## src/rtl/dff_bank_arbiter_if.sv

```systemverilog
// Request/grant and bank-pin bundle between the requesters, the bank and dff_bank_arbiter.
// slave: the arbiter side. master: the requesters plus the bank that returns q.
interface dff_bank_arbiter_if #(
    parameter int WIDTH = 8
);
    logic             req0, req1;
    logic [1:0]       op0, op1;
    logic [WIDTH-1:0] data0, data1;
    logic             gnt0, gnt1;
    logic             done;
    logic             busy;
    logic [WIDTH-1:0] bank_q;
    logic [WIDTH-1:0] bank_d;
    logic [WIDTH-1:0] bank_pre;
    logic [WIDTH-1:0] bank_clr;

    modport slave (
        input  req0, req1, op0, op1, data0, data1, bank_q,
        output gnt0, gnt1, done, busy, bank_d, bank_pre, bank_clr
    );

    modport master (
        output req0, req1, op0, op1, data0, data1, bank_q,
        input  gnt0, gnt1, done, busy, bank_d, bank_pre, bank_clr
    );
endinterface

```

## src/rtl/dff_bank_arbiter.sv

```systemverilog
// Round-robin arbiter and sequencer for a shared bank of D flip-flops that have
// active-low async preset/clear. One requester at a time runs load, clear,
// preset or toggle on the bank. Between operations the bank holds because q is
// fed back to d.
// Build option: DFFCTL_TOGGLE_EN enables op 11 (toggle). When it is undefined,
// op 11 is a granted no-op that uses load timing.

// Per-bit d-pin select: load data, inverted q, or q fed back.
module dff_bank_arbiter_lane (
    input  logic q,
    input  logic ld,
    input  logic sel_ld,
    input  logic sel_tg,
    output logic d
);
    assign d = sel_ld ? ld : (sel_tg ? ~q : q);
endmodule

module dff_bank_arbiter #(
    parameter int WIDTH = 8,
    parameter int PULSE = 2
) (
    input logic              clk,
    input logic              clr,
    dff_bank_arbiter_if.slave bus
);
    localparam int CW = $clog2(PULSE + 1);
    localparam logic [CW-1:0] CNT_LD = CW'(PULSE - 1);

    localparam logic [1:0] OP_LD  = 2'b00;
    localparam logic [1:0] OP_CLR = 2'b01;
    localparam logic [1:0] OP_PRE = 2'b10;

    typedef enum logic [1:0] {IDLE, EXEC, DONE} state_t;

    typedef struct packed {
        logic [1:0]       op;
        logic [WIDTH-1:0] data;
    } req_t;

    state_t           state, state_nxt;
    logic             last;
    logic             win;
    logic             any_req;
    req_t             win_req;
    req_t             cur;
    logic [1:0]       op_nxt;
    logic [CW-1:0]    cnt;
    logic             gnt0_r, gnt1_r;
    logic [WIDTH-1:0] pre_r, clr_r;
    logic             sel_ld, sel_tg;
    logic [WIDTH-1:0] d_lane;

    // Arbitration: a lone request always wins. On a tie, the requester not served last wins.
    always_comb begin
        any_req = bus.req0 | bus.req1;
        win     = 1'b0;
        if (bus.req0 && bus.req1) win = ~last;
        else                      win = bus.req1;
        win_req = win ? req_t'{op: bus.op1, data: bus.data1}
                      : req_t'{op: bus.op0, data: bus.data0};
    end

    // State register.
    always_ff @(posedge clk or negedge clr) begin
        if (!clr) state <= IDLE;
        else      state <= state_nxt;
    end

    // Next state. A count of zero is loaded for load/toggle, so the exit test is the same for every op.
    // op_nxt is the op that will be running after the edge, and it drives the registered pins.
    always_comb begin
        state_nxt = state;
        op_nxt    = cur.op;
        case (state)
            IDLE: begin
                op_nxt = win_req.op;
                if (any_req) state_nxt = EXEC;
            end
            EXEC:    if (cnt == '0) state_nxt = DONE;
            DONE:    state_nxt = IDLE;
            default: state_nxt = IDLE;
        endcase
    end

    // Registered controls: grants, fairness pointer, latched request, pulse counter, async pins.
    // Under reset the clear pin is held low so the bank resets with the controller.
    always_ff @(posedge clk or negedge clr) begin
        if (!clr) begin
            gnt0_r <= 1'b0;
            gnt1_r <= 1'b0;
            last   <= 1'b1;
            cur    <= '0;
            cnt    <= '0;
            pre_r  <= '1;
            clr_r  <= '0;
        end else begin
            pre_r <= (state_nxt == EXEC && op_nxt == OP_PRE) ? '0 : '1;
            clr_r <= (state_nxt == EXEC && op_nxt == OP_CLR) ? '0 : '1;
            case (state)
                IDLE: if (any_req) begin
                    gnt0_r <= ~win;
                    gnt1_r <= win;
                    last   <= win;
                    cur    <= win_req;
                    cnt    <= (win_req.op == OP_CLR || win_req.op == OP_PRE) ? CNT_LD : '0;
                end
                EXEC: if (cnt != '0) cnt <= cnt - 1'b1;
                DONE: begin
                    gnt0_r <= 1'b0;
                    gnt1_r <= 1'b0;
                end
                default: begin
                    gnt0_r <= 1'b0;
                    gnt1_r <= 1'b0;
                end
            endcase
        end
    end

    // Outputs decoded from state: status flags and the d-pin select for the EXEC cycle.
    always_comb begin
        bus.done = (state == DONE);
        bus.busy = (state != IDLE);
        sel_ld   = (state == EXEC) && (cur.op == OP_LD);
`ifdef DFFCTL_TOGGLE_EN
        sel_tg   = (state == EXEC) && (cur.op == 2'b11);
`else
        sel_tg   = 1'b0;
`endif
    end

    for (genvar i = 0; i < WIDTH; i++) begin : g_lane
        dff_bank_arbiter_lane u_lane (
            .q      (bus.bank_q[i]),
            .ld     (cur.data[i]),
            .sel_ld (sel_ld),
            .sel_tg (sel_tg),
            .d      (d_lane[i])
        );
    end

    assign bus.bank_d   = d_lane;
    assign bus.bank_pre = pre_r;
    assign bus.bank_clr = clr_r;
    assign bus.gnt0     = gnt0_r;
    assign bus.gnt1     = gnt1_r;
endmodule

```

## src/flat_wrapper.sv

```systemverilog
// flat-port wrapper written by rule: the top's interface ports become plain ports
module dff_bank_arbiter_flat 
#(
    parameter int WIDTH = 8,
    parameter int PULSE = 2
)
  (clk, clr, bus_req0, bus_req1, bus_op0, bus_op1, bus_data0, bus_data1, bus_bank_q, bus_gnt0, bus_gnt1, bus_done, bus_busy, bus_bank_d, bus_bank_pre, bus_bank_clr);
  dff_bank_arbiter_if #(.WIDTH(WIDTH)) bus_i ();
  input logic clk;
  input logic clr;
  input wire logic [$bits(bus_i.req0)-1:0] bus_req0;
  input wire logic [$bits(bus_i.req1)-1:0] bus_req1;
  input wire logic [$bits(bus_i.op0)-1:0] bus_op0;
  input wire logic [$bits(bus_i.op1)-1:0] bus_op1;
  input wire logic [$bits(bus_i.data0)-1:0] bus_data0;
  input wire logic [$bits(bus_i.data1)-1:0] bus_data1;
  input wire logic [$bits(bus_i.bank_q)-1:0] bus_bank_q;
  output wire logic [$bits(bus_i.gnt0)-1:0] bus_gnt0;
  output wire logic [$bits(bus_i.gnt1)-1:0] bus_gnt1;
  output wire logic [$bits(bus_i.done)-1:0] bus_done;
  output wire logic [$bits(bus_i.busy)-1:0] bus_busy;
  output wire logic [$bits(bus_i.bank_d)-1:0] bus_bank_d;
  output wire logic [$bits(bus_i.bank_pre)-1:0] bus_bank_pre;
  output wire logic [$bits(bus_i.bank_clr)-1:0] bus_bank_clr;
  assign bus_i.req0 = bus_req0;
  assign bus_i.req1 = bus_req1;
  assign bus_i.op0 = bus_op0;
  assign bus_i.op1 = bus_op1;
  assign bus_i.data0 = bus_data0;
  assign bus_i.data1 = bus_data1;
  assign bus_i.bank_q = bus_bank_q;
  assign bus_gnt0 = bus_i.gnt0;
  assign bus_gnt1 = bus_i.gnt1;
  assign bus_done = bus_i.done;
  assign bus_busy = bus_i.busy;
  assign bus_bank_d = bus_i.bank_d;
  assign bus_bank_pre = bus_i.bank_pre;
  assign bus_bank_clr = bus_i.bank_clr;
  dff_bank_arbiter #(.WIDTH(WIDTH), .PULSE(PULSE)) u_core (.clk(clk), .clr(clr), .bus(bus_i));
endmodule
```

## config.mk

```make
export PLATFORM = asap7
export DESIGN_NAME = dff_bank_arbiter_flat
export DESIGN_NICKNAME = d
export VERILOG_FILES = /design/src/rtl/dff_bank_arbiter_if.sv /design/src/rtl/dff_bank_arbiter.sv /design/src/flat_wrapper.sv
export SDC_FILE = /design/constraint.sdc
export NUM_CORES = 1
export LEC_CHECK = 0
export ABC_AREA = 1
export BUFFER_PORTS_ARGS = -buffer_cell BUFx2_ASAP7_75t_R
export CAP_MARGIN = 20
export CORE_MARGIN = 1
export CORE_UTILIZATION = 35
export CORNER = TC
export DETAILED_ROUTE_END_ITERATION = 7
export PLACE_DENSITY = 0.63
export SLEW_MARGIN = 20
export SYNTH_ARGS = -nofsm -noshare
export SYNTH_HDL_FRONTEND = slang
export SYNTH_SLANG_ARGS = --single-unit
```

## constraint.sdc

```tcl
# times in ps, capacitances in fF
create_clock -name clk -period 595 [get_ports clk]
set_clock_uncertainty 20 [all_clocks]
set_input_delay 29.75 -clock clk [delete_from_list [all_inputs] [get_ports clk]]
set_output_delay 29.75 -clock clk [all_outputs]
set_load 1 [all_outputs]
```

## asap7_excerpts/config.mk

```make
# Excerpt of asap7/config.mk
# The design's config.mk overrides what is set with ?=.
export DONT_USE_CELLS          = *x1p*_ASAP7* *xp*_ASAP7*
export DONT_USE_CELLS          += SDF* ICG*
export MIN_ROUTING_LAYER       ?= M2
export MIN_CLK_ROUTING_LAYER   ?= M4
export MAX_ROUTING_LAYER       ?= M7
```

## asap7_excerpts/tech.lef

```lef
# Excerpt of asap7/lef/asap7_tech_1x_201209.lef
LAYER M1
  TYPE ROUTING ;
  DIRECTION VERTICAL ;
  PITCH 0.036 ;
  WIDTH 0.018 ;
END M1
LAYER M2
  TYPE ROUTING ;
  DIRECTION HORIZONTAL ;
  WIDTH 0.018 ;
  PITCH 0.045 0.036 ;
END M2
LAYER M3
  TYPE ROUTING ;
  DIRECTION VERTICAL ;
  PITCH 0.036 ;
  WIDTH 0.018 ;
END M3
LAYER M4
  TYPE ROUTING ;
  DIRECTION HORIZONTAL ;
  PITCH 0.048 ;
  WIDTH 0.024 ;
END M4
LAYER M5
  TYPE ROUTING ;
  DIRECTION VERTICAL ;
  PITCH 0.048 ;
  WIDTH 0.024 ;
END M5
LAYER M6
  TYPE ROUTING ;
  DIRECTION HORIZONTAL ;
  PITCH 0.064 ;
  WIDTH 0.032 ;
END M6
LAYER M7
  TYPE ROUTING ;
  DIRECTION VERTICAL ;
  PITCH 0.064 ;
  WIDTH 0.032 ;
  TYPE ROUTING ;
  DIRECTION VERTICAL ;
END M7
# Excerpt of asap7/lef/asap7sc7p5t_28_R_1x_220121a.lef
SITE asap7sc7p5t
  CLASS CORE ;
  SIZE 0.054 BY 0.270 ;
END asap7sc7p5t
```

## asap7_excerpts/setRC.tcl

```tcl
# Excerpt of asap7/setRC.tcl
# kohm/um and fF/um, for estimates until the routed wires are extracted.
set_layer_rc -layer M2 -resistance 4.62311E-02 -capacitance 1.84542E-01
set_layer_rc -layer M3 -resistance 3.63251E-02 -capacitance 1.53955E-01
set_layer_rc -layer M4 -resistance 2.03083E-02 -capacitance 1.89434E-01
set_layer_rc -layer M5 -resistance 1.93005E-02 -capacitance 1.71593E-01
set_layer_rc -layer M6 -resistance 1.18619E-02 -capacitance 1.76146E-01
set_layer_rc -layer M7 -resistance 1.25311E-02 -capacitance 1.47030E-01
set_wire_rc -signal -resistance 3.23151E-02 -capacitance 1.73323E-01
set_wire_rc -clock -resistance 5.13971E-02 -capacitance 1.44549E-01
```

## asap7_excerpts/cells.lib

```liberty
/* An excerpt, not the whole library; the values are those that the flow read. It holds, for a
   selection of cell families, the type with the most instances after synthesis (run 1). Some cells
   of the worst setup path after synthesis (run 1) are included. Some of that path's arcs have their
   delay table, with only the index points near the path's slews and loads. Units and nominal
   conditions, the same in each file, are given once. Everything else is left out. */
/* asap7/lib/NLDM/asap7sc7p5t_INVBUF_RVT_TT_nldm_220122.lib.gz */
library (asap7sc7p5t_INVBUF_RVT_TT_nldm_211120) {
  delay_model : table_lookup;
  capacitive_load_unit (1,ff);
  leakage_power_unit : "1pW";
  time_unit : "1ps";
  voltage_unit : "1V";
  nom_temperature : 25;
  nom_voltage : 0.7;
  operating_conditions (PVT_0P7V_25C) {
    process : 1;
    temperature : 25;
    voltage : 0.7;
  }
  lu_table_template (delay_template_7x7_x1) {
    variable_1 : input_net_transition;
    variable_2 : total_output_net_capacitance;
  }
  cell (BUFx2_ASAP7_75t_R) {
    area : 0.0729;
    leakage_power () {
      value : 136.426;
    }
    pin (Y) {
      direction : output;
      function : "A";
    }
    pin (A) {
      direction : input;
      capacitance : 0.534279;
    }
  }
  cell (BUFx4f_ASAP7_75t_R) {
    area : 0.11664;
    pin (Y) {
      direction : output;
      function : "A";
      timing () {
        related_pin : "A";
        timing_sense : positive_unate;
        timing_type : combinational;
        cell_fall (delay_template_7x7_x1) {
          index_1 ("10, 20, 40, 80");
          index_2 ("2.88, 5.76, 11.52");
          values ( \
            "19.3682, 22.2991, 27.5197", \
            "22.941, 25.9408, 31.1485", \
            "29.1482, 32.2832, 37.5894", \
            "37.6572, 41.0096, 46.4767" \
          );
        }
      }
    }
    pin (A) {
      direction : input;
      capacitance : 1.00419;
    }
  }
  cell (INVx2_ASAP7_75t_R) {
    area : 0.05832;
    pin (Y) {
      direction : output;
      function : "!A";
      timing () {
        related_pin : "A";
        timing_sense : negative_unate;
        timing_type : combinational;
        cell_fall (delay_template_7x7_x1) {
          index_1 ("20, 40");
          index_2 ("1.44, 2.88");
          values ( \
            "9.59509, 12.9774", \
            "12.5998, 17.2747" \
          );
        }
      }
    }
    pin (A) {
      direction : input;
      capacitance : 1.19281;
    }
  }
}
/* asap7/lib/NLDM/asap7sc7p5t_SEQ_RVT_TT_nldm_220123.lib */
library (asap7sc7p5t_SEQ_RVT_TT_nldm_220123) {
  lu_table_template (delay_template_7x7) {
    variable_1 : input_net_transition;
    variable_2 : total_output_net_capacitance;
  }
  cell (DFFASRHQNx1_ASAP7_75t_R) {
    area : 0.37908;
    leakage_power () {
      value : 288.555;
    }
    pin (QN) {
      direction : output;
      function : "IQN";
      timing () {
        related_pin : "CLK";
        timing_sense : non_unate;
        timing_type : rising_edge;
        cell_fall (delay_template_7x7) {
          index_1 ("5, 10");
          index_2 ("1.44, 2.88, 5.76, 11.52");
          values ( \
            "58.133, 67.2161, 80.6453, 102.26", \
            "59.8579, 68.9454, 82.3745, 103.994" \
          );
        }
      }
    }
    pin (CLK) {
      direction : input;
      capacitance : 0.462899;
    }
    pin (D) {
      direction : input;
      capacitance : 0.561679;
    }
    pin (RESETN) {
      direction : input;
      capacitance : 0.73979;
    }
    pin (SETN) {
      direction : input;
      capacitance : 1.07945;
    }
    ff (IQN,IQNN) {
      clear : "!SETN";
      clocked_on : "CLK";
      next_state : "!D";
      preset : "!RESETN";
    }
  }
}
/* asap7/lib/NLDM/asap7sc7p5t_SIMPLE_RVT_TT_nldm_211120.lib.gz */
library (asap7sc7p5t_SIMPLE_RVT_TT_nldm_211120) {
  lu_table_template (delay_template_7x7_x1) {
    variable_1 : input_net_transition;
    variable_2 : total_output_net_capacitance;
  }
  cell (NAND2x1_ASAP7_75t_R) {
    area : 0.08748;
    leakage_power () {
      value : 91.2355;
    }
    pin (Y) {
      direction : output;
      function : "(!A) + (!B)";
      timing () {
        related_pin : "B";
        timing_sense : negative_unate;
        timing_type : combinational;
        cell_rise (delay_template_7x7_x1) {
          index_1 ("10, 20");
          index_2 ("0.72, 1.44, 2.88");
          values ( \
            "10.162, 13.1686, 19.0423", \
            "13.3084, 16.7799, 22.6515" \
          );
        }
      }
    }
    pin (A) {
      direction : input;
      capacitance : 0.990183;
    }
    pin (B) {
      direction : input;
      capacitance : 0.990331;
    }
  }
  cell (NOR2x1_ASAP7_75t_R) {
    area : 0.08748;
    leakage_power () {
      value : 82.0628;
    }
    pin (Y) {
      direction : output;
      function : "(!A * !B)";
    }
    pin (A) {
      direction : input;
      capacitance : 1.00136;
    }
    pin (B) {
      direction : input;
      capacitance : 1.01718;
    }
  }
}
```

# The excerpt's cells in the synthesized netlist (run 1)
# cell_type n area_um2
set synth_cell_usage {}
lappend synth_cell_usage {BUFx2 22 1.604}
lappend synth_cell_usage {DFFASRHQNx1 19 7.203}
lappend synth_cell_usage {NAND2x1 19 1.662}
lappend synth_cell_usage {NOR2x1 17 1.487}
lappend synth_cell_usage {INVx2 3 0.175}
lappend synth_cell_usage {BUFx4f 1 0.117}
lappend synth_cell_usage {{types not in the excerpt (16)} 58 5.511}
lappend synth_cell_usage {total 139 17.758}

# Worst setup path after synthesis (run 1), arc by arc
# No wires, ideal clock.
dict set report synth_launch {
  kind {register to output}
  launch_clk_at_ps 0.0
}
# cell_type arc edges in_slew_ps fanout load_fF cell_delay_ps t_out_ps
set synth_arcs {}
lappend synth_arcs {DFFASRHQNx1 {CLK -> QN} {rise -> fall} 0.0 4 5.26 76.6 76.6}
lappend synth_arcs {NAND2x2 {A -> Y} {fall -> rise} 53.3 4 4.42 32.5 109.1}
lappend synth_arcs {INVx2 {A -> Y} {rise -> fall} 35.8 2 1.58 12.4 121.5}
lappend synth_arcs {AND3x1 {A -> Y} {fall -> fall} 13.3 1 0.63 16.4 137.9}
lappend synth_arcs {BUFx3 {A -> Y} {fall -> fall} 8.5 7 6.95 25.2 163.0}
lappend synth_arcs {BUFx4f {A -> Y} {fall -> fall} 20.0 10 6.66 26.8 189.8}
lappend synth_arcs {NAND2x1 {B -> Y} {fall -> rise} 15.9 1 0.57 11.3 201.2}
lappend synth_arcs {OA21x2 {B -> Y} {rise -> rise} 17.7 1 0.53 22.4 223.5}
lappend synth_arcs {BUFx2 {A -> Y} {rise -> rise} 8.5 1 1.00 17.4 240.9}
dict set report synth_capture {
  arrival_time_ps 240.9
  t_required_ps 545.2
  slack_ps 304.3
}

==> results of run 1 <==
-- layer usage --
metal / wire length, um / part of all wire [%] / vias up
M1: - / - / 568
M2: 146 / 40 / 705
M3: 151 / 41 / 88
M4: 40 / 11 / 29
M5: 26 / 7.1 / 0
M6: 0 / 0 / 0
M7: 0 / 0 / -
-- cells by family after synthesis --
group	synth area share [%]
simple gates	25.2
compound gates	18.1
other cells	0.246
flops	40.6
buf+inv	15.8
-- synth_stat cells, types with 3 or more instances --
| cell type | instances | area (um2) |
|---|---|---|
| AO221x1 | 8 | 1.17 |
| OAI21x1 | 4 | 0.467 |
| OA21x2 | 9 | 0.919 |
| NOR2x1 | 17 | 1.49 |
| DFFASRHQNx1 | 19 | 7.20 |
| AO21x1 | 5 | 0.437 |
| AND2x2 | 3 | 0.262 |
| BUFx2 | 22 | 1.60 |
| NAND2x1 | 19 | 1.66 |
| INVx2 | 3 | 0.175 |
| NAND2x2 | 3 | 0.437 |
| INVx1 | 15 | 0.656 |
-- stage by stage --
stage                     cells  utilization (%)  hold WS [ps]
after floorplan             157                -         -16.9
after global placement      243             45.2          25.5
after detailed placement    243             45.2          25.7
after CTS                   275             50.2         0.324
after global routing        276             50.4         0.574
final                       276             50.4          1.46
-- repair_timing --
action	CTS	global route
hold endpoints to repair	27	1
gates resized for setup	0	0
setup buffers	0	0
hold buffers	28	1
-- worst max-delay path, stage by stage, from the launching register on --
cell         delay, ps
DFFASRHQNx1         78
INVx2               23
NAND2x2             18
INVx2               13
AND3x1              78
OA21x2              42
BUFx2               19
-- path summary, 6_finish.rpt --
check | endpoint | cells past startpoint
worst max register to register | u_core.cur[5] | 6
max in group asynchronous | u_core.bus.bank_pre[6] | 4
min in group asynchronous | u_core.cnt[1] | 4
worst min register to register | u_core.cnt[1] | 1
worst max-delay path | bus_bank_d[7] | 6
worst min-delay path | u_core.cur[4] | 3
-- flip-flops by register name, indices dropped and copies added (netlist names) --
| name | cells |
|---|---|
| u_core.cur | 10 |
| u_core.cnt | 2 |
| u_core.state | 2 |
| u_core.bus.bank_clr | 1 |
| u_core.bus.bank_pre | 1 |
| u_core.bus.gnt0 | 1 |
| u_core.bus.gnt1 | 1 |
| u_core.last | 1 |
-- area by class of cell --
type	count	share of cell area, %
timing repair buffer	88	25.7
tie	19	3.32
inverter	19	3.67
tap	52	6.06
clock buffer	4	1.69
sequential	19	28.8
multi-input combinational	75	30.8
-- power breakdown --
| part | internal [mW] | switching [mW] |
|---|---|---|
| clock network | 0.0122 | 0.0117 |
| logic | 0.0717 | 0.0736 |
| registers | 0.0614 | 0.0147 |
| total | 0.145 | 0.0999 |
==> results.ini, run 1 <==
[sta]
fin_ws_ps = 225
maxSlewHeadroom_pct = 58.4
drv_slew = 0
rsz0062_at_grt = false
setup-tns-final_ps = 0
fmax_mhz = 2700
finalHoldViolCount = 0
min_period_over_period_pct = 62.2
worst_slew_pin_slew_ps = 133
period_minus_slack_ps = 370
setup_viol = 0

[yosys]
avgSynthCellArea_um2 = 0.128
ys_ff_latch = 19
synthDistinctLibCells = 22
netlist_instances = 139
synthesis.area_um2 = 17.8
synthArstFlopShare_pct = 100
yosysWarnings = 1
seq_area_frac_synth_pct = 40.6
synth_ff_type = DFFASRHQNx1

[power]
finalPower_mw = 0.245
p_per_area_nw_per_um2 = 9810
p_leak_nw = 16.7
peakVddDrop_uv = 1850

[placed_design]
place_ws_ps = 282
dpl.hpwl_um = 284
io_buffers = 59
place_area_um2 = 22.5
gp_congestion = 0.501

[floorplanning]
die_h_um = 9.12
start_util_pct = 35.8
rows = 26
ios = 60
die_w_um = 9.12
dieArea_um2 = 83.2
placeableCoreArea_um2 = 49.7

[critical_path]
setup.worst_path.class = reg -> out
worstPathArrival_ps = 320
start_kind = flop
critPathCaptureType = primary output
reg2reg_setup_slack_ps = 288
startpoint = u_core.state[0]
reg2reg_from = u_core.state[1]
worst-endpoint-required_ps = 545
cp_max_fo = 16

[route]
firstDrtPassIters = 4
drc = 0
drt_iter0_markers = 50
ant_nets = 0
wirelength_um = 365
vias = 1390
wl_per_cell_um = 1.32
via_per_inst = 5.04

[global_route]
grt_pass1_vias = 1301
overflow = 0
grt_usage_pct = 5.35
grt_pass1_wl_um = 581
gr-usage-m3_pct = 8.77
grt_max_degree = 20
m4_usage_pct = 2.59
globalRoute.busiestLayer = M2
grtUsagem2_pct = 12.1

[clock_network]
cts_tree = done
cts-root-buf = BUFx2
cts_sinks = 19
cts_buffer_depth = 2
htreeDepth = 1
cts_made_buffers = 3
clk_latency_ps = 46
path_clk_slew_ps = 34

[min_path]
hold_path_class = in -> reg
hold_path_startpoint = bus_data1[4]

[outcome]
outcome = complete, no violations

[flow_run]
max_cap_violations = 0

[final_layout]
syn2layout_area_growth_pct = 40.8
antennaDiodeCount = 0
layout_common_cells = BUFx2, NAND2x1, DFFASRHQNx1, TIEHIx1, NOR2x1
multi_input_area_um2 = 7.70
nets = 257
seq_area_um2 = 7.20
fill_cells = 281
layout_commonest_cell = BUFx2
stdcell_area_um2 = 25.0
drive_above_1_share_pct = 50.9

No activity file was read; power rests on OpenSTA's default activity.
==> inputs of run 2 (changes only) <==
--- a/config.mk
+++ b/config.mk
@@ -12,7 +12,7 @@
 export CORE_UTILIZATION = 35
 export CORNER = TC
 export DETAILED_ROUTE_END_ITERATION = 7
-export PLACE_DENSITY = 0.63
+export PLACE_DENSITY = 0.65
 export SLEW_MARGIN = 20
 export SYNTH_ARGS = -nofsm -noshare
 export SYNTH_HDL_FRONTEND = slang
==> constraint.sdc (replaced) <==
# times in ps, capacitances in fF
create_clock -name clk -period 305 [get_ports clk]
set_clock_uncertainty 20 [all_clocks]
set_input_delay 15.25 -clock clk [delete_from_list [all_inputs] [get_ports clk]]
set_output_delay 15.25 -clock clk [all_outputs]
set_load 1 [all_outputs]
==> run 2 against run 1 <==
Compared with the run above:
- worst setup slack worse by 220 ps
- routed wire length grew 12%
- utilization rose by 4.1 points
- sequential share of layout area down 2.2 points
- die area is the same
- cell count increased by 8.0%
- count of clock-buffer cells in the layout unchanged
- hold slack worse by 0.25 ps
- largest cell class is now buffers
==> results.ini, run 2 (synthesis results as in run 1) <==
[power]
finalPower_mw = 0.520  ; +110%
p_clk_share_pct = 9.3  ; -0.4 points
comb_power_share_pct = 62.6  ; +3.3 points
p_per_area_nw_per_um2 = 19200  ; +96%
p_seq_share_pct = 28.0  ; -3.0 points
p_leak_nw = 19.3  ; +16%
p_int_mw = 0.313  ; +120%
peakVddDrop_uv = 3540  ; +91%
p_sw_share_pct = 39.9  ; -0.88 points
power.switching_mw = 0.207  ; +110%

[route]
drt_iter0_markers = 32  ; -36%
wl_per_cell_um = 1.37  ; +3.3%
top_layer_used = M5
m3_length_um = 188  ; +25%
via_per_inst = 5.06  ; +0.48%
ant_nets = 0  ; unchanged
vias = 1508  ; +8.5%
dr_wl_m4_um = 39  ; -2.5%
firstDrtPassIters = 3  ; -1
wl_m2_um = 156  ; +6.8%
wirelength_um = 407  ; +12%
drc = 0  ; unchanged

[sta]
drv_slew = 0  ; unchanged
finalHoldViolCount = 0  ; unchanged
fmax_mhz = 3370
worst_slew_pin_slew_ps = 91.2  ; -41.7 ps
setup_viol = 0  ; unchanged
rsz0062_at_grt = true
min_period_over_period_pct = 97.4
maxSlewHeadroom_pct = 71.5  ; +13 points
period_minus_slack_ps = 297

[critical_path]
reg2reg_from = u_core.state[1]
cp_max_fo = 8  ; -8
endpoint = bus_bank_d[3]
start_kind = flop
slowest_stage = DFFASRHQNx1
r2r-end = u_core.cur[1]
worstPathArrival_ps = 262  ; -58 ps
setup.worst_path.class = reg -> out
startpoint = u_core.state[0]
critPathMaxStageDelay_ps = 68  ; -10 ps
worst-endpoint-required_ps = 270  ; -276 ps
reg2reg_setup_slack_ps = 22  ; -265 ps
ff2ff_path_depth = 7  ; +1
worstPathCellList = INVx2 > NAND2x2 > INVx2 > AND3x4 > BUFx12f > NAND2x1 > OA21x2 > BUFx2
cp_common_cell = INVx2
critPathCaptureType = primary output

[final_layout]
seq_area_um2 = 7.20  ; unchanged
layout_common_cells = BUFx2, NAND2x1, DFFASRHQNx1, TIEHIx1, NOR2x1
drive_above_1_share_pct = 55.7  ; +4.8 points
syn2layout_area_growth_pct = 52.2
fill_cells = 267  ; -5.0%
nets = 279  ; +8.6%
largest_reg_flops = 10  ; unchanged
largestRegisters = u_core.cur x10, u_core.cnt x2, u_core.state x2
layout_commonest_cell = BUFx2
fin_cells = 298  ; +8.0%
antennaDiodeCount = 0  ; unchanged
top_register = u_core.cur
multi_input_area_um2 = 7.81  ; +1.5%

[global_route]
grt_pass1_vias = 1458  ; +12%
grt_max_degree = 20  ; unchanged
grt_pass1_wl_um = 637  ; +9.6%
grt_usage_pct = 5.88  ; +0.53 points
overflow = 0  ; unchanged

[outcome]
outcome = complete, no violations

[floorplanning]
die_h_um = 9.12  ; unchanged
start_util_pct = 35.8  ; unchanged
dieArea_um2 = 83.2  ; unchanged
die_w_um = 9.12  ; unchanged
placeableCoreArea_um2 = 49.7  ; unchanged
rows = 26  ; unchanged
ios = 60  ; unchanged

[clock_network]
cts-root-buf = BUFx2
cts_buffer_depth = 2  ; unchanged
htreeDepth = 1  ; unchanged
cts_made_buffers = 3  ; unchanged
path_clk_slew_ps = 34  ; about the same
clk_latency_ps = 47  ; about the same
cts_sinks = 19  ; unchanged
cts_tree = done

[placed_design]
gp_congestion = 0.500  ; about the same
placedCellCount = 245  ; +0.82%
dpl.hpwl_um = 278  ; -2.1%
io_buffers = 59  ; unchanged

[min_path]
hold_path_class = in -> reg

[flow_run]
max_cap_violations = 0  ; unchanged

## run 2: worst min path at each step
stage,endpoint,depth (start not counted),from
after floorplan,u_core.bus.bank_pre[6],0,clr
after global placement,u_core.cnt[0],1,clr
after detailed placement,u_core.cnt[0],1,clr
after CTS,u_core.cur[4],4,bus_data1[4]
after global routing,u_core.cur[7],4,bus_data1[7]
final,u_core.cur[0],4,bus_data1[0]
## run 2: layer usage
| layer | vias up | global-route usage (%) |
|---|---|---|
| M1 | 612 | - |
| M7 | - | 0 |
| M4 | 27 | 2.59 |
| M3 | 98 | 11.2 |
| M5 | 0 | 2.75 |
| M6 | 0 | 0 |
| M2 | 771 | 12.3 |
## run 2: cell type report
cell class | instances | area share (%)
inverters | 19 | 3.40
clock buffers | 4 | 1.56
tie cells | 19 | 3.07
flip-flops and latches | 19 | 26.6
repair buffers | 110 | 30.8
multi-input cells | 75 | 28.9
well taps | 52 | 5.61
## run 2: power by group through the flow
stage | clock (mW) | combinational [mW] | sequential [mW]
2_1_floorplan | 0 | 0.229 | 0.148
3_3_place_gp | 0 | 0.264 | 0.151
3_5_place_dp | 0 | 0.265 | 0.150
4_1_cts | 0.0486 | 0.306 | 0.145
5_1_grt | 0.0505 | 0.341 | 0.149
6_report | 0.0485 | 0.326 | 0.146
## run 2: what timing repair did
| action | 4_1_cts | 5_1_grt |
|---|---|---|
| resized for setup | 3 | 4 |
| pin swaps | 0 | 1 |
| setup buffers | 3 | 3 |
| endpoints found under the hold margin | 28 | 1 |
| cloned | 0 | 1 |
| endpoints found under the setup margin | 8 | 8 |
| hold buffers | 41 | 1 |
## run 2: worst max-delay path: cells and delay by family (launching register included)
kind / cells / cell delay, ps
AOI/OAI and AO/OA: 1 / 23
buffers and inverters: 4 / 65
DFF: 1 / 68
and+or+nand+nor: 3 / 57
## run 2: through the flow
step | setup slack (ps) | hold WS (ps) | util (%) | TNS [ps] | cell area [um2]
final | 7.86 | 1.22 | 54.4 | 0 | 27.0
after global routing | -2.41 | 0.361 | 54.4 | -11.9 | 27.0
after detailed placement | 34.0 | 11.3 | 45.6 | 0 | 22.6
after floorplan | 28.8 | -31.4 | - | 0 | 18.5
after CTS | 3.20 | 0.772 | 53.1 | 0 | 26.4
after global placement | 36.0 | 11.1 | 45.6 | 0 | 22.6
==> inputs of run 3 (changes only) <==
--- a/config.mk
+++ b/config.mk
@@ -16,4 +16,6 @@
 export SLEW_MARGIN = 20
 export SYNTH_ARGS = -nofsm -noshare
 export SYNTH_HDL_FRONTEND = slang
+export SYNTH_HIERARCHICAL = 1
+export SYNTH_MINIMUM_KEEP_SIZE = 0
 export SYNTH_SLANG_ARGS = --single-unit
==> run 3 against run 2 <==
Compared with the run above:
- sequential share of layout area fell by 1.7 points
- clock power fell by 26%
- critical path depth is the same
- the run now ends with negative setup slack unresolved
- routed wire length down 7.4%
- maximum frequency down 3.0%
- power is 0.86% lower
- flip-flop and latch count did not move
- critical endpoint is now bus_bank_d[4]
==> results.ini, run 3 <==
[sta]
finalHoldViolCount = 0  ; unchanged
setup_viol = 6  ; +6
fin_ws_ps = -1.42  ; -9.28 ps
min_period_over_period_pct = 100  ; +3.0 points
drv_slew = 0  ; unchanged
rsz0062_at_grt = true
worst_slew_pin_slew_ps = 86.4  ; -4.89 ps
fmax_mhz = 3260  ; -3.0%
setup-tns-final_ps = -5.43  ; -5.43 ps
maxSlewHeadroom_pct = 73.0  ; +1.5 points
period_minus_slack_ps = 306  ; +9.28 ps

[route]
firstDrtPassIters = 3  ; unchanged
drc = 0  ; unchanged
via_per_inst = 4.79  ; -5.4%
wirelength_um = 377  ; -7.4%
wl_per_cell_um = 1.16  ; -15%
drt_iter0_markers = 29  ; -9.4%
ant_nets = 0  ; unchanged
vias = 1561  ; +3.5%

[final_layout]
fin_cells = 326  ; +9.4%
fin_util_pct = 54.0  ; -0.40 points
drive_above_1_share_pct = 47.8  ; -7.9 points
syn2layout_area_growth_pct = 50.4
largestRegisters = u_core/cur x10, u_core/cnt x2, u_core/state x2
antennaDiodeCount = 0  ; unchanged
largest_reg_flops = 10  ; unchanged
layout_common_cells = BUFx2, NOR2x1, INVx1
layout_commonest_cell = BUFx2
nets = 305  ; +9.3%
top_register = u_core/cur

[critical_path]
r2r-end = u_core/cur[1]
reg2reg_setup_slack_ps = 30  ; +8 ps
worstPathArrival_ps = 271  ; +9 ps
start_kind = flop
critPathCaptureType = primary output
setup.worst_path.class = reg -> out
worst-endpoint-required_ps = 270  ; about the same
cp_max_fo = 8  ; unchanged
ff2ff_path_depth = 7  ; unchanged
reg2reg_from = u_core/state[0]

[placed_design]
io_buffers = 59  ; unchanged
dpl.hpwl_um = 296  ; +6.5%
gp_congestion = 0.504  ; +0.66%
placedCellCount = 279  ; +14%

[clock_network]
cts_buffer_depth = 2  ; unchanged
cts_made_buffers = 3  ; unchanged
clk_latency_ps = 46  ; -2 ps
path_clk_slew_ps = 33  ; about the same
cts-root-buf = BUFx2
cts_sinks = 19  ; unchanged
htreeDepth = 1  ; unchanged
cts_tree = done

[power]
peakVddDrop_uv = 3990  ; +13%
p_leak_nw = 19.8  ; +2.1%
p_per_area_nw_per_um2 = 17800  ; -7.4%

[global_route]
grt_max_degree = 20  ; unchanged
grt_pass1_wl_um = 640  ; +0.47%
overflow = 0  ; unchanged
grt_pass1_vias = 1566  ; +7.4%
grt_usage_pct = 5.50  ; -0.38 points

[outcome]
violations = negative setup slack
outcome = complete, but fails checks

[yosys]
ys_ff_latch = 19  ; unchanged
seq_area_frac_synth_pct = 37.5  ; -3.1 points
synth_top_area_share_pct = 37.5  ; -3.1 points
netlist_instances = 153  ; +10%
avgSynthCellArea_um2 = 0.126  ; -1.6%
synthDistinctLibCells = 23  ; +4.5%
yosysMostFrequentCell = NOR2x1
synthArstFlopShare_pct = 100  ; unchanged
synthesis.area_um2 = 19.2  ; +8.3%
synth.area.top_cells = DFFASRHQNx1, NOR2x1, XNOR2x1
synth_ff_type = DFFASRHQNx1
synth_commonest_cells = NOR2x1, INVx1, DFFASRHQNx1
yosysWarnings = 41  ; +40
synth_largest_area_cell = DFFASRHQNx1

[floorplanning]
die_w_um = 9.41  ; +3.2%
rows = 27  ; +3.8%
ios = 60  ; unchanged
dieArea_um2 = 88.6  ; +6.4%
start_util_pct = 35.9  ; +0.16 points
die_h_um = 9.41  ; +3.2%
placeableCoreArea_um2 = 53.5  ; +7.8%

[flow_run]
max_cap_violations = 0  ; unchanged

[min_path]
hold_path_class = in -> async

## run 3: changes by cell type after synthesis, sizes merged
cell / before / now
XNOR2: 0 / 8
NAND2: 22 / 13
NOR2: 18 / 26
AND2: 4 / 5
INV: 19 / 34
OA21: 9 / 1
TIELO: 0 / 1
BUF: 25 / 15
AOI21: 2 / 10
## run 3: through the flow
step | area (um2) | worst slack [ps] | hold slack, ps | total power [mW]
2_1_floorplan | 20.3 | 34.2 | -31.4 | 0.375
3_3_place_gp | 25.4 | 39.6 | 10.4 | 0.436
3_5_place_dp | 25.4 | 37.5 | 10.5 | 0.437
4_1_cts | 28.6 | -3.95 | 1.32 | 0.508
5_1_grt | 28.9 | -14.5 | 2.21 | 0.540
6_report | 28.9 | -1.42 | 0.917 | 0.515
## run 3: final cells by class
type | count | area (um2)
tie | 27 | 1.18
timing repair buffer | 105 | 7.84
clock buffer | 4 | 0.292
sequential | 19 | 7.20
tap | 54 | 1.57
multi-input combinational | 83 | 9.16
inverter | 34 | 1.68
fill | 305 | 24.6
## run 3: metal layers
metal	routed length (um)	vias up	GRT usage (%)
M4	31	43	2.00
M2	142	779	12.0
M5	34	0	2.92
M6	0	0	0
M3	168	91	10.1
M1	-	648	-
M7	0	-	0
## run 3: critical path, stage by stage (launching register included)
cell,delay [ps]
DFFASRHQNx1,83
NAND2x1,25
INVx1,15
AND3x1,20
BUFx6f,23
INVx2,13
NOR2x1,12
AOI21x1,13
BUFx2,19
## run 3: logic make-up (layout without fill, tap and decap cells)
group / after synthesis / in the layout / share of synthesized area [%]
XOR/XNOR: 8 / 8 / 7.28
buffers and inverters: 49 / 143 / 14.5
AND/OR/NAND/NOR: 47 / 47 / 23.0
flip-flops: 19 / 19 / 37.5
other: 2 / 27 / 0.455
AO/OA/AOI/OAI: 28 / 28 / 17.4
## run 3: worst max-delay path by stage
| stage | start | end | slack [ps] |
|---|---|---|---|
| after floorplan | u_core/state[0] | bus_bank_d[0] | 34 |
| after global placement | u_core/state[0] | bus_bank_d[6] | 40 |
| after detailed placement | u_core/state[0] | bus_bank_d[3] | 38 |
| after CTS | u_core/state[1] | bus_bank_d[3] | -4 |
| after global routing | u_core/state[1] | bus_bank_d[3] | -14 |
| final | u_core/state[1] | bus_bank_d[4] | -1 |
## run 3: timing repair
action	CTS	global route
hold buffers	37	0
endpoints found under the hold margin	28	0
endpoints found under the setup margin	8	8
pin swaps	1	0
gates resized for setup	2	0
setup buffers	2	4
## run 3: power by group
part	total [mW]	switching (mW)	leakage, nW	internal, mW
logic	0.335	0.170	16.2	0.165
clock network	0.0358	0.0224	0.273	0.0134
registers	0.144	0.0245	3.29	0.120
total	0.515	0.217	19.8	0.299
